This run uses the ASAP7 PDK with modified .lib files. The gates' delay, capacitance and power values were changed, so the results differ from those of the original ASAP7. The other PDK files (.lef, .gds, wire RC) are unchanged.

File: config.mk
export PLATFORM = asap7
export DESIGN_NAME = i2c_eeprom_arbiter
export DESIGN_NICKNAME = d
export VERILOG_FILES = /design/src/rtl/i2c_eeprom_arbiter.sv
export SDC_FILE = /design/constraint.sdc
export NUM_CORES = 1
export LEC_CHECK = 0
export ABC_AREA = 1
export BUFFER_PORTS_ARGS = -buffer_cell BUFx2_ASAP7_75t_R
export CORE_MARGIN = 1
export CORE_UTILIZATION = 35
export CORNER = WC
export CTS_CLUSTER_DIAMETER = 40
export DETAILED_ROUTE_END_ITERATION = 8
export REMOVE_ABC_BUFFERS = 1
export SLEW_MARGIN = 5
export SYNTH_ARGS = -nofsm -noshare
export SYNTH_HDL_FRONTEND = slang
export SYNTH_SLANG_ARGS = --single-unit
export WC_NLDM_LIB_FILES = /design/modified/asap7sc7p5t_AO_RVT_SS_nldm_211120.lib /design/modified/asap7sc7p5t_INVBUF_RVT_SS_nldm_220122.lib /design/modified/asap7sc7p5t_OA_RVT_SS_nldm_211120.lib /design/modified/asap7sc7p5t_SIMPLE_RVT_SS_nldm_211120.lib /design/modified/asap7sc7p5t_SEQ_RVT_SS_nldm_220123.lib
File: constraint.sdc
# times in ps, capacitances in fF
create_clock -name clk -period 400 [get_ports clk]
set_input_delay 100 -clock clk [delete_from_list [all_inputs] [get_ports clk]]
set_output_delay 100 -clock clk [all_outputs]
set_load 2 [all_outputs]
File: src/rtl/i2c_eeprom_arbiter.sv
// i2c_eeprom_arbiter: round-robin sharing of one I2C EEPROM byte controller between two
// requesters, with a controller timeout and an EEPROM write-cycle hold-off after good writes.
module i2c_eeprom_arbiter #(
   parameter logic [6:0] DEV_ADDR       = 7'h50,
   parameter int         TIMEOUT_CYCLES = 16384,
   parameter int         TWR_CYCLES     = 250000
) (
   input  logic        clk,
   input  logic        rst_n,
   input  logic        req0_i,
   input  logic        req1_i,
   input  logic        we0_i,
   input  logic        we1_i,
   input  logic [15:0] addr0_i,
   input  logic [15:0] addr1_i,
   input  logic [7:0]  wdata0_i,
   input  logic [7:0]  wdata1_i,
   output logic        done0_o,
   output logic        done1_o,
   output logic        err_o,
   output logic [7:0]  rdata_o,
   output logic        busy_o,
   output logic        i2c_start_o,
   output logic        rd_flag_o,
   output logic [7:0]  wr_dev_o,
   output logic [7:0]  rd_dev_o,
   output logic [7:0]  addh_o,
   output logic [7:0]  addl_o,
   output logic [7:0]  wr_data_o,
   input  logic        i2c_done_i,
   input  logic [7:0]  i2c_rdata_i
);

   // One counter serves both the WAIT timeout and the RECOVER hold-off, so size it for the larger.
   localparam int MAX_CYCLES = (TIMEOUT_CYCLES > TWR_CYCLES) ? TIMEOUT_CYCLES : TWR_CYCLES;
   localparam int CNT_W      = (MAX_CYCLES > 1) ? $clog2(MAX_CYCLES) : 1;
   localparam logic [CNT_W-1:0] TO_LAST  = CNT_W'(TIMEOUT_CYCLES - 1);
   localparam logic [CNT_W-1:0] TWR_LAST = CNT_W'(TWR_CYCLES - 1);

   typedef enum logic [2:0] {S_IDLE, S_START, S_WAIT, S_RESP, S_RECOVER} state_t;

   state_t           state_q;
   logic             last_grant_q;
   logic             gnt_port_q;
   logic [CNT_W-1:0] cnt_q;
   logic             done0_q, done1_q, err_q, busy_q, i2c_start_q, rd_flag_q;
   logic [7:0]       rdata_q, addh_q, addl_q, wr_data_q;

   logic             gnt_vld_d;
   logic             gnt_port_d;
   logic             sel_we_d;
   logic [15:0]      sel_addr_d;
   logic [7:0]       sel_wdata_d;

   // Round-robin choice: a lone request wins outright, contention goes to the port not served last.
   always_comb begin
      gnt_vld_d  = req0_i | req1_i;
      gnt_port_d = 1'b0;
      if (req0_i && req1_i) begin
         gnt_port_d = ~last_grant_q;
      end else if (req1_i) begin
         gnt_port_d = 1'b1;
      end
      sel_we_d    = gnt_port_d ? we1_i    : we0_i;
      sel_addr_d  = gnt_port_d ? addr1_i  : addr0_i;
      sel_wdata_d = gnt_port_d ? wdata1_i : wdata0_i;
   end

   // Transaction sequencer: grant, start pulse, wait/timeout, response pulse, write recovery.
   always_ff @(posedge clk or negedge rst_n) begin
      if (!rst_n) begin
         state_q      <= S_IDLE;
         last_grant_q <= 1'b1;
         gnt_port_q   <= 1'b0;
         cnt_q        <= '0;
         done0_q      <= 1'b0;
         done1_q      <= 1'b0;
         err_q        <= 1'b0;
         busy_q       <= 1'b0;
         i2c_start_q  <= 1'b0;
         rd_flag_q    <= 1'b0;
         rdata_q      <= 8'h00;
         addh_q       <= 8'h00;
         addl_q       <= 8'h00;
         wr_data_q    <= 8'h00;
      end else begin
         case (state_q)
            S_IDLE: begin
               if (gnt_vld_d) begin
                  state_q      <= S_START;
                  busy_q       <= 1'b1;
                  i2c_start_q  <= 1'b1;
                  gnt_port_q   <= gnt_port_d;
                  last_grant_q <= gnt_port_d;
                  rd_flag_q    <= ~sel_we_d;
                  addh_q       <= sel_addr_d[15:8];
                  addl_q       <= sel_addr_d[7:0];
                  wr_data_q    <= sel_wdata_d;
               end
            end
            S_START: begin
               i2c_start_q <= 1'b0;
               cnt_q       <= '0;
               state_q     <= S_WAIT;
            end
            S_WAIT: begin
               // A completion on the terminal-count cycle still counts as success.
               if (i2c_done_i) begin
                  if (rd_flag_q) begin
                     rdata_q <= i2c_rdata_i;
                  end
                  err_q   <= 1'b0;
                  done0_q <= ~gnt_port_q;
                  done1_q <= gnt_port_q;
                  state_q <= S_RESP;
               end else if (cnt_q == TO_LAST) begin
                  err_q   <= 1'b1;
                  done0_q <= ~gnt_port_q;
                  done1_q <= gnt_port_q;
                  state_q <= S_RESP;
               end else begin
                  cnt_q <= cnt_q + CNT_W'(1);
               end
            end
            S_RESP: begin
               // Requests are not looked at here, giving the requester one edge to drop req.
               done0_q <= 1'b0;
               done1_q <= 1'b0;
               cnt_q   <= '0;
               if (!rd_flag_q && !err_q) begin
                  state_q <= S_RECOVER;
               end else begin
                  state_q <= S_IDLE;
                  busy_q  <= 1'b0;
               end
            end
            S_RECOVER: begin
               if (cnt_q == TWR_LAST) begin
                  state_q <= S_IDLE;
                  busy_q  <= 1'b0;
               end else begin
                  cnt_q <= cnt_q + CNT_W'(1);
               end
            end
            default: begin
               state_q     <= S_IDLE;
               busy_q      <= 1'b0;
               i2c_start_q <= 1'b0;
            end
         endcase
      end
   end

   assign done0_o     = done0_q;
   assign done1_o     = done1_q;
   assign err_o       = err_q;
   assign rdata_o     = rdata_q;
   assign busy_o      = busy_q;
   assign i2c_start_o = i2c_start_q;
   assign rd_flag_o   = rd_flag_q;
   assign wr_dev_o    = {DEV_ADDR, 1'b0};
   assign rd_dev_o    = {DEV_ADDR, 1'b1};
   assign addh_o      = addh_q;
   assign addl_o      = addl_q;
   assign wr_data_o   = wr_data_q;

endmodule
File: asap7_excerpts/config.mk
# Some lines of asap7/config.mk
# A value set with ?= is a default, which the design's own settings replace.
export DONT_USE_CELLS          = *x1p*_ASAP7* *xp*_ASAP7*
export DONT_USE_CELLS          += SDF* ICG*
export MIN_ROUTING_LAYER       ?= M2
export MIN_CLK_ROUTING_LAYER   ?= M4
export MAX_ROUTING_LAYER       ?= M7
File: asap7_excerpts/tech.lef
# Some lines of asap7/lef/asap7_tech_1x_201209.lef
LAYER M1
  TYPE ROUTING ;
  DIRECTION VERTICAL ;
  PITCH 0.036 ;
  WIDTH 0.018 ;
END M1
LAYER M2
  TYPE ROUTING ;
  DIRECTION HORIZONTAL ;
  WIDTH 0.018 ;
  PITCH 0.045 0.036 ;
END M2
LAYER M3
  TYPE ROUTING ;
  DIRECTION VERTICAL ;
  PITCH 0.036 ;
  WIDTH 0.018 ;
END M3
LAYER M4
  TYPE ROUTING ;
  DIRECTION HORIZONTAL ;
  PITCH 0.048 ;
  WIDTH 0.024 ;
END M4
LAYER M5
  TYPE ROUTING ;
  DIRECTION VERTICAL ;
  PITCH 0.048 ;
  WIDTH 0.024 ;
END M5
LAYER M6
  TYPE ROUTING ;
  DIRECTION HORIZONTAL ;
  PITCH 0.064 ;
  WIDTH 0.032 ;
END M6
LAYER M7
  TYPE ROUTING ;
  DIRECTION VERTICAL ;
  PITCH 0.064 ;
  WIDTH 0.032 ;
  TYPE ROUTING ;
  DIRECTION VERTICAL ;
END M7
# Some lines of asap7/lef/asap7sc7p5t_28_R_1x_220121a.lef
SITE asap7sc7p5t
  CLASS CORE ;
  SIZE 0.054 BY 0.270 ;
END asap7sc7p5t
File: asap7_excerpts/setRC.tcl
# Some lines of asap7/setRC.tcl
# kohm/um and fF/um, for estimates until the routed wires are extracted.
set_layer_rc -layer M2 -resistance 4.62311E-02 -capacitance 1.84542E-01
set_layer_rc -layer M3 -resistance 3.63251E-02 -capacitance 1.53955E-01
set_layer_rc -layer M4 -resistance 2.03083E-02 -capacitance 1.89434E-01
set_layer_rc -layer M5 -resistance 1.93005E-02 -capacitance 1.71593E-01
set_layer_rc -layer M6 -resistance 1.18619E-02 -capacitance 1.76146E-01
set_layer_rc -layer M7 -resistance 1.25311E-02 -capacitance 1.47030E-01
set_wire_rc -signal -resistance 3.23151E-02 -capacitance 1.73323E-01
set_wire_rc -clock -resistance 5.13971E-02 -capacitance 1.44549E-01
File: asap7_excerpts/modified/cells.lib
/* Modified .lib (not the original ASAP7 values) */
/* An excerpt, not the whole library; the values are the modified ones that the flow read. Cells:
   for some kinds of gate, the type with the most total area after synthesis of the first run. It
   also covers part of the worst setup path after layout of the first run. Delay tables are given
   for some arcs of that path, cut to the rows and columns near its slews and loads. Further tables
   are examples, with their first few index points only. All files have the units and conditions of
   the first. Other cells, attributes and tables are omitted. */
/* /design/modified/asap7sc7p5t_AO_RVT_SS_nldm_211120.lib (modified) */
library (asap7sc7p5t_AO_RVT_SS_nldm_211120) {
  delay_model : table_lookup;
  capacitive_load_unit (1,ff);
  leakage_power_unit : "1pW";
  time_unit : "1ps";
  voltage_unit : "1V";
  nom_voltage : 0.63;
  lu_table_template (delay_template_7x7_x1) {
    variable_1 : input_net_transition;
    variable_2 : total_output_net_capacitance;
  }
  cell (AOI21x1_ASAP7_75t_R) {
    area : 0.11664;
    leakage_power () {
      value : 3400.49;
    }
    pin (Y) {
      direction : output;
      function : "(!A1 * !B) + (!A2 * !B)";
      timing () {
        related_pin : "A1";
        timing_sense : negative_unate;
        timing_type : combinational;
        cell_rise (delay_template_7x7_x1) {
          index_1 ("5, 10");
          index_2 ("0.36, 0.72");
          values ( \
            "17.7054, 21.319", \
            "19.4531, 23.093" \
          );
        }
      }
    }
    pin (A1) {
      direction : input;
      capacitance : 1.10151;
      rise_capacitance : 1.09227;
      fall_capacitance : 1.10151;
    }
    pin (A2) {
      direction : input;
      capacitance : 0.947327;
      rise_capacitance : 0.947327;
      fall_capacitance : 0.94492;
    }
    pin (B) {
      direction : input;
      capacitance : 1.14099;
      rise_capacitance : 1.14099;
      fall_capacitance : 1.13874;
    }
  }
}
/* /design/modified/asap7sc7p5t_INVBUF_RVT_SS_nldm_220122.lib (modified) */
library (asap7sc7p5t_INVBUF_RVT_SS_nldm_211120) {
  lu_table_template (delay_template_7x7_x1) {
    variable_1 : input_net_transition;
    variable_2 : total_output_net_capacitance;
  }
  power_lut_template (power_template_7x7_x1) {
    variable_1 : input_transition_time;
    variable_2 : total_output_net_capacitance;
  }
  cell (BUFx2_ASAP7_75t_R) {
    area : 0.0729;
    leakage_power () {
      value : 2131.07;
    }
    pin (Y) {
      direction : output;
      function : "A";
    }
    pin (A) {
      direction : input;
      capacitance : 0.471045;
      rise_capacitance : 0.471045;
      fall_capacitance : 0.470929;
    }
  }
  cell (BUFx6f_ASAP7_75t_R) {
    area : 0.1458;
    pin (Y) {
      direction : output;
      function : "A";
      timing () {
        related_pin : "A";
        timing_sense : positive_unate;
        timing_type : combinational;
        cell_rise (delay_template_7x7_x1) {
          index_1 ("40, 80, 160");
          index_2 ("5.76, 11.52, 23.04");
          values ( \
            "47.6992, 56.5543, 73.1835", \
            "60.1159, 69.0967, 85.7911", \
            "77.6809, 86.934, 103.681" \
          );
        }
      }
    }
    pin (A) {
      direction : input;
      capacitance : 1.04089;
      rise_capacitance : 1.04089;
      fall_capacitance : 1.03976;
    }
  }
  cell (INVx1_ASAP7_75t_R) {
    area : 0.04374;
    leakage_power () {
      value : 1308.24;
    }
    pin (Y) {
      direction : output;
      function : "!A";
      timing () {
        related_pin : "A";
        timing_sense : negative_unate;
        timing_type : combinational;
        cell_rise (delay_template_7x7_x1) {
          index_1 ("5, 10, 20");
          index_2 ("0.72, 1.44");
          values ( \
            "14.4072, 21.2038", \
            "16.973, 23.8164", \
            "22.0545, 29.0418" \
          );
        }
      }
      internal_power () {
        related_pin : "A";
        rise_power (power_template_7x7_x1) {
          index_1 ("5, 10");
          index_2 ("0.72, 1.44");
          values ( \
            "0.0987548, 0.100279", \
            "0.0959317, 0.0981047" \
          );
        }
      }
    }
    pin (A) {
      direction : input;
      capacitance : 0.486163;
      rise_capacitance : 0.486163;
      fall_capacitance : 0.485614;
    }
  }
}
/* /design/modified/asap7sc7p5t_OA_RVT_SS_nldm_211120.lib (modified) */
library (asap7sc7p5t_OA_RVT_SS_nldm_211120) {
  lu_table_template (delay_template_7x7_x1) {
    variable_1 : input_net_transition;
    variable_2 : total_output_net_capacitance;
  }
  cell (OA21x2_ASAP7_75t_R) {
    area : 0.10206;
    leakage_power () {
      value : 5465.54;
    }
    pin (Y) {
      direction : output;
      function : "(A1 * B) + (A2 * B)";
      timing () {
        related_pin : "A1";
        timing_sense : positive_unate;
        timing_type : combinational;
        cell_rise (delay_template_7x7_x1) {
          index_1 ("5, 10, 20");
          index_2 ("1.44, 2.88");
          values ( \
            "43.4841, 51.8393", \
            "45.6889, 54.0556", \
            "50.6602, 58.987" \
          );
        }
      }
    }
    pin (A1) {
      direction : input;
      capacitance : 0.461705;
      rise_capacitance : 0.457498;
      fall_capacitance : 0.461705;
    }
    pin (A2) {
      direction : input;
      capacitance : 0.488632;
      rise_capacitance : 0.488632;
      fall_capacitance : 0.48793;
    }
    pin (B) {
      direction : input;
      capacitance : 0.478447;
      rise_capacitance : 0.478447;
      fall_capacitance : 0.472992;
    }
  }
}
/* /design/modified/asap7sc7p5t_SIMPLE_RVT_SS_nldm_211120.lib (modified) */
library (asap7sc7p5t_SIMPLE_RVT_SS_nldm_211120) {
  lu_table_template (delay_template_7x7_x1) {
    variable_1 : input_net_transition;
    variable_2 : total_output_net_capacitance;
  }
  power_lut_template (power_template_7x7_x1) {
    variable_1 : input_transition_time;
    variable_2 : total_output_net_capacitance;
  }
  cell (AND2x4_ASAP7_75t_R) {
    area : 0.1458;
    pin (Y) {
      direction : output;
      function : "(A * B)";
      timing () {
        related_pin : "B";
        timing_sense : positive_unate;
        timing_type : combinational;
        cell_rise (delay_template_7x7_x1) {
          index_1 ("20, 40");
          index_2 ("2.88, 5.76, 11.52");
          values ( \
            "26.9515, 31.7147, 40.1889", \
            "32.1882, 36.9421, 45.4078" \
          );
        }
      }
    }
    pin (A) {
      direction : input;
      capacitance : 1.05762;
      rise_capacitance : 1.05762;
      fall_capacitance : 1.03593;
    }
    pin (B) {
      direction : input;
      capacitance : 1.01551;
      rise_capacitance : 1.01491;
      fall_capacitance : 1.01551;
    }
  }
  cell (AND3x1_ASAP7_75t_R) {
    area : 0.08748;
    leakage_power () {
      value : 1598.27;
    }
    pin (Y) {
      direction : output;
      function : "(A * B * C)";
      timing () {
        related_pin : "A";
        timing_sense : positive_unate;
        timing_type : combinational;
        cell_rise (delay_template_7x7_x1) {
          index_1 ("20, 40");
          index_2 ("0.72, 1.44, 2.88");
          values ( \
            "30.9271, 35.9164, 44.6167", \
            "35.9083, 40.8819, 49.5753" \
          );
        }
      }
    }
    pin (A) {
      direction : input;
      capacitance : 0.609021;
      rise_capacitance : 0.607221;
      fall_capacitance : 0.609021;
    }
    pin (B) {
      direction : input;
      capacitance : 0.567358;
      rise_capacitance : 0.567358;
      fall_capacitance : 0.557202;
    }
    pin (C) {
      direction : input;
      capacitance : 0.566481;
      rise_capacitance : 0.566481;
      fall_capacitance : 0.554363;
    }
  }
  cell (NAND2x1_ASAP7_75t_R) {
    area : 0.08748;
    leakage_power () {
      value : 1499.25;
    }
    pin (Y) {
      direction : output;
      function : "(!A) + (!B)";
      timing () {
        related_pin : "A";
        timing_sense : negative_unate;
        timing_type : combinational;
        cell_rise (delay_template_7x7_x1) {
          index_1 ("5, 10, 20");
          index_2 ("0.72, 1.44, 2.88");
          values ( \
            "21.2856, 28.035, 41.2494", \
            "23.6237, 30.431, 43.7003", \
            "28.6543, 35.4203, 48.69" \
          );
        }
      }
    }
    pin (A) {
      direction : input;
      capacitance : 0.906401;
      rise_capacitance : 0.906401;
      fall_capacitance : 0.874572;
    }
    pin (B) {
      direction : input;
      capacitance : 0.905955;
      rise_capacitance : 0.905865;
      fall_capacitance : 0.905955;
    }
  }
  cell (NOR2x1_ASAP7_75t_R) {
    area : 0.08748;
    leakage_power () {
      value : 2989.09;
    }
    pin (Y) {
      direction : output;
      function : "(!A * !B)";
      internal_power () {
        related_pin : "B";
        rise_power (power_template_7x7_x1) {
          index_1 ("5, 10");
          index_2 ("0.72, 1.44, 2.88");
          values ( \
            "0.14146, 0.143519, 0.144649", \
            "0.137667, 0.140137, 0.142202" \
          );
        }
      }
    }
    pin (A) {
      direction : input;
      capacitance : 0.761566;
      rise_capacitance : 0.739605;
      fall_capacitance : 0.761566;
    }
    pin (B) {
      direction : input;
      capacitance : 0.77408;
      rise_capacitance : 0.77408;
      fall_capacitance : 0.772684;
    }
  }
  cell (NOR2x2_ASAP7_75t_R) {
    area : 0.1458;
    pin (Y) {
      direction : output;
      function : "(!A * !B)";
      timing () {
        related_pin : "A";
        timing_sense : negative_unate;
        timing_type : combinational;
        cell_rise (delay_template_7x7_x1) {
          index_1 ("40, 80");
          index_2 ("1.44, 2.88");
          values ( \
            "19.737, 24.7719", \
            "23.8119, 30.2151" \
          );
        }
      }
      timing () {
        related_pin : "B";
        timing_sense : negative_unate;
        timing_type : combinational;
        cell_fall (delay_template_7x7_x1) {
          index_1 ("10, 20, 40");
          index_2 ("1.44, 2.88");
          values ( \
            "10.8105, 14.1665", \
            "14.0498, 17.4819", \
            "18.6876, 23.3915" \
          );
        }
      }
    }
    pin (A) {
      direction : input;
      capacitance : 1.46621;
      rise_capacitance : 1.42442;
      fall_capacitance : 1.46621;
    }
    pin (B) {
      direction : input;
      capacitance : 1.56105;
      rise_capacitance : 1.56105;
      fall_capacitance : 1.55901;
    }
  }
  cell (NOR3x1_ASAP7_75t_R) {
    area : 0.16038;
    pin (Y) {
      direction : output;
      function : "(!A * !B * !C)";
      timing () {
        related_pin : "B";
        timing_sense : negative_unate;
        timing_type : combinational;
        cell_fall (delay_template_7x7_x1) {
          index_1 ("20, 40");
          index_2 ("0.72, 1.44");
          values ( \
            "17.6415, 20.9366", \
            "23.6939, 27.5476" \
          );
        }
      }
    }
    pin (A) {
      direction : input;
      capacitance : 1.00169;
      rise_capacitance : 1.00169;
      fall_capacitance : 0.99788;
    }
    pin (B) {
      direction : input;
      capacitance : 0.970988;
      rise_capacitance : 0.941876;
      fall_capacitance : 0.970988;
    }
    pin (C) {
      direction : input;
      capacitance : 0.93444;
      rise_capacitance : 0.899626;
      fall_capacitance : 0.93444;
    }
  }
  cell (OR3x1_ASAP7_75t_R) {
    area : 0.08748;
    leakage_power () {
      value : 1321.91;
    }
    pin (Y) {
      direction : output;
      function : "(A) + (B) + (C)";
      timing () {
        related_pin : "A";
        timing_sense : positive_unate;
        timing_type : combinational;
        cell_rise (delay_template_7x7_x1) {
          index_1 ("5, 10, 20");
          index_2 ("0.72, 1.44");
          values ( \
            "21.3684, 26.7817", \
            "23.3056, 28.7456", \
            "27.1688, 32.5799" \
          );
        }
      }
    }
    pin (A) {
      direction : input;
      capacitance : 0.439343;
      rise_capacitance : 0.439343;
      fall_capacitance : 0.438751;
    }
    pin (B) {
      direction : input;
      capacitance : 0.408722;
      rise_capacitance : 0.403447;
      fall_capacitance : 0.408722;
    }
    pin (C) {
      direction : input;
      capacitance : 0.409139;
      rise_capacitance : 0.401992;
      fall_capacitance : 0.409139;
    }
  }
  cell (TIEHIx1_ASAP7_75t_R) {
    area : 0.04374;
    leakage_power () {
      value : 1.32037;
    }
    pin (H) {
      direction : output;
      function : "1";
    }
  }
}
/* /design/modified/asap7sc7p5t_SEQ_RVT_SS_nldm_220123.lib (modified) */
library (asap7sc7p5t_SEQ_RVT_SS_nldm_220123) {
  lu_table_template (delay_template_7x7) {
    variable_1 : input_net_transition;
    variable_2 : total_output_net_capacitance;
  }
  power_lut_template (passive_power_template_7x1) {
    variable_1 : input_transition_time;
  }
  cell (DFFASRHQNx1_ASAP7_75t_R) {
    area : 0.37908;
    leakage_power () {
      value : 5245.75;
    }
    pin (QN) {
      direction : output;
      function : "IQN";
      timing () {
        related_pin : "CLK";
        timing_sense : non_unate;
        timing_type : rising_edge;
        cell_fall (delay_template_7x7) {
          index_1 ("40, 80");
          index_2 ("0.72, 1.44, 2.88, 5.76");
          values ( \
            "86.2894, 94.9846, 108.203, 127.297", \
            "96.534, 105.263, 118.482, 137.595" \
          );
        }
      }
    }
    pin (CLK) {
      direction : input;
      capacitance : 0.455681;
      rise_capacitance : 0.455681;
      fall_capacitance : 0.455066;
      internal_power () {
        when : "(!D * !RESETN * !SETN * !QN)";
        rise_power (passive_power_template_7x1) {
          index_1 ("5, 10");
          values ( \
            "0.112502, 0.111669" \
          );
        }
      }
    }
    pin (D) {
      direction : input;
      capacitance : 0.554202;
      rise_capacitance : 0.554202;
      fall_capacitance : 0.547778;
    }
    pin (RESETN) {
      direction : input;
      capacitance : 0.739226;
      rise_capacitance : 0.739226;
      fall_capacitance : 0.736119;
    }
    pin (SETN) {
      direction : input;
      capacitance : 1.07773;
      rise_capacitance : 1.07773;
      fall_capacitance : 1.0772;
    }
    ff (IQN,IQNN) {
      clear : "!SETN";
      clocked_on : "CLK";
      next_state : "!D";
      preset : "!RESETN";
    }
  }
}
# results with the modified .lib
The excerpt's cells in the synthesized netlist of the first run
{"cell_type": "DFFASRHQNx1", "count": 61, "area_um2": 23.124}
{"cell_type": "NOR2x1", "count": 78, "area_um2": 6.823}
{"cell_type": "NOR3x1", "count": 41, "area_um2": 6.576}
{"cell_type": "INVx1", "count": 93, "area_um2": 4.068}
{"cell_type": "AND3x1", "count": 46, "area_um2": 4.024}
{"cell_type": "AOI21x1", "count": 25, "area_um2": 2.916}
{"cell_type": "NAND2x1", "count": 30, "area_um2": 2.624}
{"cell_type": "BUFx2", "count": 23, "area_um2": 1.677}
{"cell_type": "OA21x2", "count": 9, "area_um2": 0.919}
{"cell_type": "BUFx6f", "count": 5, "area_um2": 0.729}
{"cell_type": "NOR2x2", "count": 3, "area_um2": 0.437}
{"cell_type": "AND2x4", "count": 1, "area_um2": 0.146}
{"cell_type": "OR3x1", "count": 1, "area_um2": 0.087}
{"cell_type": "TIEHIx1", "count": 1, "area_um2": 0.044}
{"cell_type": "other types (11)", "count": 74, "area_um2": 6.415}
{"cell_type": "all cells", "count": 491, "area_um2": 60.609}

Cell delays on the worst setup path of the routed design of the first run
Loads are pin plus wire capacitance. Wire resistance can move a delay away from a plain table lookup.
{"block": "layout_path_start", "kind": "register to register", "launch_clk_at_ps": 121.2}
{"cell_type": "DFFASRHQNx1", "pins": "CLK -> QN", "edges": "rise -> fall", "wire_delay_in_ps": 0.0, "input_transition_ps": 41.4, "fanout": 2, "output_load_fF": 2.23, "cell_delay_ps": 102.5, "out_arrival_ps": 223.7}
{"cell_type": "NOR2x2", "pins": "A -> Y", "edges": "fall -> rise", "wire_delay_in_ps": 0.2, "input_transition_ps": 50.3, "fanout": 2, "output_load_fF": 2.02, "cell_delay_ps": 22.9, "out_arrival_ps": 246.7}
{"cell_type": "AND2x4", "pins": "B -> Y", "edges": "rise -> rise", "wire_delay_in_ps": 0.3, "input_transition_ps": 28.7, "fanout": 8, "output_load_fF": 5.84, "cell_delay_ps": 33.7, "out_arrival_ps": 280.8}
{"cell_type": "AND3x1", "pins": "A -> Y", "edges": "rise -> rise", "wire_delay_in_ps": 1.0, "input_transition_ps": 24.9, "fanout": 1, "output_load_fF": 0.77, "cell_delay_ps": 32.5, "out_arrival_ps": 314.2}
{"cell_type": "AND2x2", "pins": "A -> Y", "edges": "rise -> rise", "wire_delay_in_ps": 0.1, "input_transition_ps": 17.6, "fanout": 1, "output_load_fF": 1.90, "cell_delay_ps": 28.4, "out_arrival_ps": 342.8}
{"cell_type": "NOR2x2", "pins": "B -> Y", "edges": "rise -> fall", "wire_delay_in_ps": 0.2, "input_transition_ps": 18.5, "fanout": 2, "output_load_fF": 2.27, "cell_delay_ps": 15.5, "out_arrival_ps": 358.5}
{"cell_type": "NOR2x2", "pins": "B -> Y", "edges": "fall -> rise", "wire_delay_in_ps": 0.1, "input_transition_ps": 18.9, "fanout": 5, "output_load_fF": 9.11, "cell_delay_ps": 36.7, "out_arrival_ps": 395.3}
{"cell_type": "BUFx6f", "pins": "A -> Y", "edges": "rise -> rise", "wire_delay_in_ps": 0.4, "input_transition_ps": 66.4, "fanout": 4, "output_load_fF": 7.29, "cell_delay_ps": 57.9, "out_arrival_ps": 453.6}
{"cell_type": "NOR3x1", "pins": "B -> Y", "edges": "rise -> fall", "wire_delay_in_ps": 0.8, "input_transition_ps": 33.5, "fanout": 1, "output_load_fF": 0.93, "cell_delay_ps": 22.8, "out_arrival_ps": 477.2}
{"cell_type": "NOR2x1", "pins": "A -> Y", "edges": "fall -> rise", "wire_delay_in_ps": 0.1, "input_transition_ps": 23.5, "fanout": 1, "output_load_fF": 0.66, "cell_delay_ps": 16.8, "out_arrival_ps": 494.1}
{"block": "layout_capture", "arrival_time_ps": 494.1, "required_ps": 495.3, "setup_slack_ps": 1.2}

# results with the modified .lib
==> run metrics, run 1 <==
crit-path most repeated cell=NOR2x2; Setup crit start=cnt_q[0]$_DFFE_PN0P_; FF-to-FF setup slack=around 1.2 ps; layout cell share with drive strength beyond 1=between 40% and 50%; reg2reg path depth=9; vias per std cell=between 5 and 6; Setup violations, final=0; total wire length=roughly 1.3 mm; Synth Warn #=1; Seq/Total Area, Yosys=about two fifths; height of the die=between 15 and 20 um; clock share of power=around a tenth; Worst Path Required=approximately 500 ps; Routed Antenna Nets=0; fin nets=794; via count=~4,600; Final Core Density=around half; CTS tree=done; core area=170 um^2; final critical-path share of the clock period=approximately 100%; Chip Width=around 15 um; Yosys cell types=25; pin count of the biggest net entering global routing=29; hold_buf cts=0; Worst path max stage delay=just over 100 ps; clock latency on the worst-skew pair=between 100 and 150 ps; GP Congestion=roughly 0.57; switching part of the total=about half; final hold viol count=0; DR pass1 iterations=4; Worst VDD drop=0.00260 V; routed len/inst=approximately 1.6 um; DP Wirelength=1.02 mm; H-tree depth=3; TritonCTS Buffers=9; Synth Register Bits=about 60; vias in the first global route=~4,700; Worst R2R End=cnt_q[1]$_DFFE_PN0P_; post-route cell area=approximately 84 um^2; startpoint types=register; CP Capture Type=register; Worst Path Max Fanout=8; worst reg2reg startpoint=cnt_q[0]$_DFFE_PN0P_; first-pass GRT wire length=roughly 2.1 mm; measured slew at the worst slew-check pin=160 ps; Hold Crit Class=in2async; maximum root-to-sink buffer count=2; sequential share of power=between 20% and 30%; Comb pwr share=around 70%; Finished Layout Cells=between 800 and 900; Sink Count=61; multi-input logic area=between 30 and 40 um^2; crit-path cells=NOR2x2 -> AND2x4 -> AND3x1 -> AND2x2 -> NOR2x2 -> NOR2x2 -> BUFx6f -> NOR3x1 -> NOR2x1; Initial Utilization=35.6%; Internal Power=~450 uW; RSZ-0062 raised after global routing=yes; DR DRC count=0; Iter 0 DRT Violations=90; Slew Viols, Final=0; GRT Resource Usage Total=~7.2%; Area growth syn-to-layout=39.3%; cell count after placement=approximately 780; Congestion Overflow GR=0; Avg Inst Size Synth=between 0.1 and 0.15 um^2; status=completed; critical path arrival=~490 ps; Fillers=~920; Leak=about 1.3 uW; combined flip-flop and latch cell area=approximately 23 um^2; kind of critical path=reg2reg; clock slew at reported path FFs=between 40 and 50 ps; worst-case headroom to the max-slew limit=approximately 50%; num ports=117; Root Buffer=BUFx4; max-cap viol count=0; IO buf count=100; Mapped Area=approximately 61 um^2; slowest CP cell=DFFASRHQNx1; Worst Skew=between 7 and 8 ps; Sw Pwr=around 440 uW; post-route minimum period=399 ps; diode count=0; Placed Instance Area=about 76 um^2; PwrDens=between 10,000 and 15,000 nW/um^2; Fmax=around 2500 MHz; cells after synthesis=between 400 and 500; # rows=48; die area=230 um^2; Setup crit end=cnt_q[1]$_DFFE_PN0P_
[power by group through the flow]
stage	clock, uW	combinational, uW	sequential, uW
after floorplan	0	372	184
after global routing	91.0	662	190
after detailed placement	0	519	188
after global placement	0	512	188
final	83.4	623	185
after CTS	86.2	562	183
[worst max-delay path, delay by kind of cell, from the launching register on]
family,cells,cell delay (ps)
flops,1,102
buf+inv,1,58
simple gates,8,209
[registers in the layout, summed over array words and instances, names as in the netlist, 3 cells and up]
| signal | count |
|---|---|
| addh_o | 8 |
| addl_o | 8 |
| cnt_q | 18 |
| rdata_o | 8 |
| state_q | 3 |
| wr_data_o | 8 |
[cells in the mapped netlist]
cell	instances	area share, %
NAND2x1	30	4.3
AOI21x1	25	4.8
NOR2x2	3	0.72
AND3x2	1	0.17
BUFx4f	3	0.58
OAI21x1	2	0.38
NAND3x1	1	0.26
AND3x1	46	6.6
AND2x2	39	5.6
TIEHIx1	1	0.072
DFFASRHQNx1	61	38
AO21x1	11	1.6
BUFx6f	5	1.2
NOR3x1	41	11
AND4x1	4	0.67
AND2x4	1	0.24
INVx3	1	0.12
INVx1	93	6.7
OR3x1	1	0.14
NOR2x1	78	11
OA21x2	9	1.5
BUFx2	23	2.8
TIELOx1	1	0.072
BUFx3	1	0.14
INVx2	10	0.96
[layer usage]
metal | part of all wire, % | track usage, % | wire (um) | vias to the layer above
M1 | - | - | - | 1878
M2 | 38 | 15.2 | 501 | 2481
M3 | 49 | 14.2 | 638 | 218
M4 | 7.7 | 2.19 | 101 | 70
M5 | 5.3 | 3.48 | 70 | 0
M6 | 0 | 0 | 0 | 0
M7 | 0 | 0 | 0 | -
[worst min path at each step]
stage                                     to  slack, ps  depth (start not counted)
finish                 cnt_q[12]$_DFFE_PN0P_         10                          1
global route           cnt_q[12]$_DFFE_PN0P_          2                          1
CTS                    cnt_q[11]$_DFFE_PN0P_         10                          1
detailed placement  wr_data_o[0]$_DFFE_PN0P_         89                          1
global placement       addh_o[6]$_DFFE_PN0P_         89                          1
floorplan           last_grant_q$_DFFE_PN1P_         60                          0
[cell families after synthesis]
logic type             after synthesis  share of synthesized area [%]
AO/OA/AOI/OAI                       47                           8.30
other                                2                          0.144
flip-flops                          61                           38.2
AND/OR/NAND/NOR                    245                           40.9
buffers and inverters              136                           12.5
[layout by cell type (no fill, tap or decap), drive strengths merged]
master,instances
BUF,195
INV,109
NOR2,82
TIEHI,66
DFFASRHQN,61
AND3,47
NOR3,41
AND2,40
NAND2,30
AOI21,25
AO21,11
TIELO,11
OA21,9
AND4,4
OAI21,2
OR3,1
NAND3,1
[what timing repair did]
action	in CTS	in global routing
setup endpoints to repair	56	82
setup buffers	19	17
gates cloned	1	0
gates resized for setup	34	71
pin swaps	2	15
[area by class of cell]
cell class              count  area share (%)
multi-input cells         293            37.1
inverters                 104            6.22
well taps                  96            3.32
repair buffers            185            20.3
clock buffers              10            1.17
clock inverters             5           0.484
flip-flops and latches     61            27.4
tie cells                  77            3.99
[stage by stage]
| step | hold WS (ps) | TNS [ps] | power (uW) | setup slack (ps) |
|---|---|---|---|---|
| after global routing | 2.16 | -248 | 943 | -12.8 |
| after floorplan | 60.2 | -10637 | 555 | -311 |
| final | 10.2 | 0 | 892 | 1.20 |
| after global placement | 88.7 | -1295 | 701 | -45.5 |
| after CTS | 9.99 | -30.6 | 831 | -13.8 |
| after detailed placement | 89.4 | -1325 | 707 | -43.9 |
Note: power is estimated with default switching activity, not from simulation.
==> run 2, diff against run 1 <==
- CORE_UTILIZATION: 35 -> 50
- PLACE_DENSITY: unset -> 0.79
# results with the modified .lib
==> run 2 against run 1 <==
The flow now finishes with violations (setup timing). Hold slack got worse by 6.9 ps. Clock power decreased by 2%. Die area decreased by 26%. Sequential cell count unchanged. First-iteration DRC count decreased by 32%. Global-route usage increased by 2.5 points. Sequential share of layout area increased by 0.60 points. Critical path depth decreased by 1. Sequential power increased by 2%. Combinational power decreased by 2%. Final cell count decreased by 1.9%. Wire length increased by 2.7%.
==> run metrics, run 2 (synthesized netlist as in run 1, its figures left out) <==
diode count=0 (unchanged); Worst Path Required=495 ps (about the same); Worst path max stage delay=113 ps (+11 ps); cell count after placement=751 (-3.6%); Congestion Overflow GR=0 (unchanged); Post-Place Setup Slack=-39.3 ps (+4.59 ps); commonest non-fill, non-tap cells in the layout=BUFx3 (103), NOR2x1 (78), TIEHIx1 (66), INVx1 (65), BUFx2 (63); Biggest register=cnt_q; commonest non-fill, non-tap cell in the layout=BUFx3; total wire length=1.35 mm (+2.7%); Leak=1.23 uW (-2.9%); Post-Route Setup TNS=-14.9 ps (-14.9 ps); Worst VDD drop=0.00556 V (+110%); delay-heaviest family, CP=simple AND/OR/NAND/NOR gates; num ports=117 (unchanged); Iter 0 DRT Violations=61 (-32%); PwrDens=10,600 nW/um^2 (+0.69%); Finished Layout Cells=815 (-1.9%); Fillers=576 (-38%); Worst Path Max Fanout=7 (-1); Worst Skew=7.29 ps (-0.466 ps); crit-path cells=INVx2 -> AND3x1 -> INVx2 -> NOR3x1 -> AND3x4 -> BUFx12f -> NOR3x1 -> NOR2x1; layout cell share with drive strength beyond 1=40.0% (-1.9 points); slowest CP cell=DFFASRHQNx1; post-route minimum period=404 ps (+5.32 ps); status=finished, violations left; height of the die=13.0 um (-14%); die area=169 um^2 (-26%); RSZ-0062 raised after global routing=yes; # rows=40 (-17%); GRT Resource Usage Total=9.64% (+2.5 points); maximum root-to-sink buffer count=2 (unchanged); DR DRC count=0 (unchanged); worst-case headroom to the max-slew limit=53.8% (+3.8 points); Sink Count=61 (unchanged); final hold viol count=0 (unchanged); kind of critical path=reg2reg; Area growth syn-to-layout=36.3%; TritonCTS Buffers=9 (unchanged); Setup violations, final=12 (+12); max-cap viol count=0 (unchanged); fin nets=795 (+0.13%); routed len/inst=1.65 um (+4.7%); critical path arrival=500 ps (+5 ps); Root Buffer=BUFx4; Final Core Density=69.8% (+20 points); Slew Viols, Final=0 (unchanged); WP buf/inv=3 (+2); core area=118 um^2 (-30%); final critical-path share of the clock period=101% (+1.3 points); H-tree depth=3 (unchanged); Chip Width=13.0 um (-14%); clock slew at reported path FFs=40 ps (-3 ps); vias per std cell=5.89 (+5.3%); Routed Antenna Nets=0 (unchanged); clock latency on the worst-skew pair=121 ps (about the same); CP Capture Type=register; failing checks=setup timing; pin count of the biggest net entering global routing=27 (-6.9%); DR WL M4=154 um (+52%); GP Congestion=0.573 (+0.53%); IO buf count=100 (unchanged); routed wire length on M3=676 um (+6.0%); Hold Crit Class=in2async; CTS tree=done; measured slew at the worst slew-check pin=148 ps (-12.1 ps); DP Wirelength=968 um (-4.7%); crit path setup slack, layout=-4.12 ps (-5.32 ps); Fmax=2470 MHz (-1.3%); vias in the first global route=4,846 (+3.2%); startpoint types=register; Largest register FFs=18 (unchanged); first-pass GRT wire length=2.13 mm (+0.81%); DR pass1 iterations=2 (-2); WL M2=439 um (-12%); Initial Utilization=51.2% (+16 points); via count=4,799 (+3.3%)
-- run 2: worst register-to-register path, delay by kind of cell (launching register included) --
| family | cells | stage delay (ps) |
|---|---|---|
| buffers and inverters | 3 | 105 |
| and+or+nand+nor | 5 | 161 |
| DFF | 1 | 113 |
-- run 2: power by group --
group          internal [uW]  switching, uW
Sequential               133           55.9
Clock                   29.0           52.8
Combinational            271            336
Total                    433            444
-- run 2: what timing repair did --
| item | in CTS | in global routing |
|---|---|---|
| cloned | 2 | 2 |
| endpoints found under the setup margin | 57 | 68 |
| pin swaps | 1 | 12 |
| setup buffers | 21 | 25 |
| gates resized for setup | 21 | 69 |
| hold buffers | 0 | 0 |
-- run 2: final timing paths --
check	from	endpoint	slack [ps]	cells past startpoint
min in group clk	i2c_rdata_i[7]	rdata_o[7]$_DFFE_PN0P_	42	3
min	rst_n	cnt_q[10]$_DFFE_PN0P_	3	1
max	cnt_q[8]$_DFFE_PN0P_	cnt_q[5]$_DFFE_PN0P_	-4	8
max reg2reg	cnt_q[8]$_DFFE_PN0P_	cnt_q[5]$_DFFE_PN0P_	-4	8
min reg2reg	addh_o[0]$_DFFE_PN0P_	addh_o[0]$_DFFE_PN0P_	93	1
max in group asynchronous	rst_n	wr_data_o[7]$_DFFE_PN0P_	271	2
-- run 2: metal layers --
| layer | up-vias | GRT usage (%) | share of wire [%] |
|---|---|---|---|
| M1 | 1886 | - | - |
| M2 | 2504 | 19.7 | 33 |
| M3 | 329 | 19.6 | 50 |
| M4 | 80 | 3.18 | 11 |
| M5 | 0 | 4.89 | 5.7 |
| M6 | 0 | 0 | 0 |
| M7 | - | 0 | 0 |
-- run 2: per-stage QoR --
| stage | power, uW | area (um^2) | hold WS (ps) |
|---|---|---|---|
| global route | 922 | 82.6 | 0.0569 |
| CTS | 807 | 78.4 | 3.95 |
| floorplan | 555 | 61.0 | 60.2 |
| finish | 878 | 82.6 | 3.29 |
| global placement | 680 | 74.4 | 85.3 |
| detailed placement | 690 | 74.4 | 85.9 |
-- run 2: area by class of cell --
cell class,count,area [um^2],share of cell area (%)
multi-input combinational,293,30.3,36.6
sequential,61,23.1,28.0
timing repair buffer,186,17.0,20.6
inverter,104,5.16,6.25
tie,77,3.37,4.08
tap,80,2.33,2.82
clock buffer,9,0.919,1.11
clock inverter,5,0.423,0.512
==> run 3, diff against run 2 <==
- PLACE_DENSITY: 0.79 -> 0.76
- SETUP_SLACK_MARGIN: unset -> 2.0
- TNS_END_PERCENT: unset -> 50
- clock period: 400 -> 500 ps (I/O delays scaled with it)
# results with the modified .lib
==> run 3 against run 2 <==
The run now ends clean. Total power shrank 32%. Utilization decreased by 7.5 points. Die area unchanged. Hold slack better by 30 ps. Sequential cell count did not move. Global-route usage shrank 0.94 points. Highest routed layer unchanged. Critical endpoint is now rd_flag_o.
==> run metrics, run 3 (synthesized netlist as in run 1, its figures left out) <==
Worst Path Max Fanout=10 (+3); clock latency on the worst-skew pair=121 ps (about the same); DP Wirelength=909 um (-6.0%); GRT Resource Usage Total=8.70% (-0.94 points); final hold viol count=0 (unchanged); Placed Instance Area=72.0 um^2 (-3.3%); CP Capture Type=output pin; DR WL M4=131 um (-15%); measured slew at the worst slew-check pin=148 ps (-0.306 ps); final hold slack=33.4 ps (+30.2 ps); clock slew at reported path FFs=44 ps (+4 ps); GP Congestion=0.557 (-2.8%); # rows=40 (unchanged); Leak=0.978 uW (-21%); height of the die=13.0 um (unchanged); core area=118 um^2 (unchanged); fin nets=719 (-9.6%); num ports=117 (unchanged); Sink Count=61 (unchanged); DR pass1 iterations=3 (+1); kind of critical path=reg2out; post-route minimum period=~480 ps; Iter 0 DRT Violations=78 (+28%); Setup violations, final=0 (-12); via count=4,346 (-9.4%); status=completed; Worst Skew=7.99 ps (+0.699 ps); first-pass GRT wire length=1.93 mm (-9.2%); Post-Place Setup Slack=37.9 ps (+77.2 ps); routed len/inst=1.55 um (-6.3%); hold_buf cts=0 (unchanged); RSZ-0062 raised after global routing=no; Area growth syn-to-layout=21.6%; CTS tree=done; Post-Route Setup TNS=0 ps (+14.9 ps); Biggest register=cnt_q; DR DRC count=0 (unchanged); Fmax=between 2000 and 2500 MHz; Fillers=664 (+15%); worst-case headroom to the max-slew limit=53.9% (+0.096 points); IO buf count=100 (unchanged); layout cell share with drive strength beyond 1=29.0% (-11 points); reg2reg path depth=8 (unchanged); max-cap viol count=0 (unchanged); startpoint types=register; total wire length=1.15 mm (-15%); Hold Crit Class=in2async; TritonCTS Buffers=9 (unchanged); post-route cell area=73.7 um^2 (-11%); Worst Path Required=375 ps (-120 ps); routed wire length on M3=540 um (-20%); die area=169 um^2 (unchanged); pin count of the biggest net entering global routing=27 (unchanged); cell count after placement=725 (-3.5%); commonest non-fill, non-tap cells in the layout=BUFx2 (100), INVx1 (92), NOR2x1 (78), TIEHIx1 (66), DFFASRHQNx1 (61); vias in the first global route=4,330 (-11%); Routed Antenna Nets=0 (unchanged); Worst VDD drop=0.00331 V (-40%); Finished Layout Cells=741 (-9.1%); Chip Width=13.0 um (unchanged); Slew Viols, Final=0 (unchanged); commonest non-fill, non-tap cell in the layout=BUFx2; WL M2=401 um (-8.7%); diode count=0 (unchanged); Congestion Overflow GR=0 (unchanged); maximum root-to-sink buffer count=2 (unchanged); Largest register FFs=18 (unchanged); Initial Utilization=51.2% (unchanged); critical path arrival=352 ps (-147 ps); Root Buffer=BUFx4; PwrDens=8070 nW/um^2 (-24%); final critical-path share of the clock period=a little over nine tenths; vias per std cell=5.87 (-0.40%); crit path setup slack, layout=22.5 ps (+26.7 ps); H-tree depth=3 (unchanged)
## run 3: cell types whose count changed in the layout (fill, tap and decap cells not counted), sizes merged
| cell | change |
|---|---|
| CKINVDC | +1 |
| NOR2 | -1 |
| BUF | -74 |
## run 3: per-layer routing
| layer | track usage [%] | part of all wire (%) | up-vias |
|---|---|---|---|
| M7 | 0 | 0 | - |
| M6 | 0 | 0 | 0 |
| M5 | 4.50 | 6.4 | 0 |
| M4 | 3.52 | 11 | 66 |
| M3 | 16.8 | 47 | 255 |
| M2 | 18.2 | 35 | 2289 |
| M1 | - | - | 1736 |
## run 3: critical path, cell delays in order, from the launching register on
cell and delay (ps):
DFFASRHQNx1 111, INVx3 55, BUFx2 63
## run 3: worst paths after layout
check / endpoint / from / slack, ps
max reg2reg: cnt_q[0]$_DFFE_PN0P_ / cnt_q[8]$_DFFE_PN0P_ / 32
min reg2reg: busy_o$_DFFE_PN0P_ / busy_o$_DFFE_PN0P_ / 86
min in group clk: rdata_o[2]$_DFFE_PN0P_ / i2c_rdata_i[2] / 66
max in group asynchronous: addl_o[1]$_DFFE_PN0P_ / rst_n / 326
max: rd_flag_o / rd_flag_o$_DFFE_PN0P_ / 23
min: done1_o$_DFFE_PN0P_ / rst_n / 33
## run 3: power by group
| part | internal (uW) | switching (uW) |
|---|---|---|
| clock network | 25.7 | 44.3 |
| logic | 142 | 229 |
| registers | 106 | 47.1 |
## run 3: metrics by stage
| step | power (uW) | utilization (%) |
|---|---|---|
| global route | 630 | 62.3 |
| floorplan | 444 | - |
| detailed placement | 526 | 60.8 |
| finish | 595 | 62.3 |
| CTS | 598 | 62.3 |
| global placement | 520 | 60.8 |
## run 3: layout make-up
class	count	area, um^2	area share (%)
Inverter	104	4.75	6.45
Clock buffer	10	0.991	1.34
Tie cell	77	3.37	4.57
Timing Repair Buffer	111	8.57	11.6
Tap cell	80	2.33	3.16
Sequential cell	61	23.1	31.4
Clock inverter	6	0.744	1.01
Multi-Input combinational cell	292	29.8	40.5
## run 3: what timing repair did
action,4_1_cts,5_1_grt
setup endpoints to repair,1,1
cloned,0,0
gates resized for setup,1,1
setup buffers,0,0
endpoints found under the hold margin,0,0
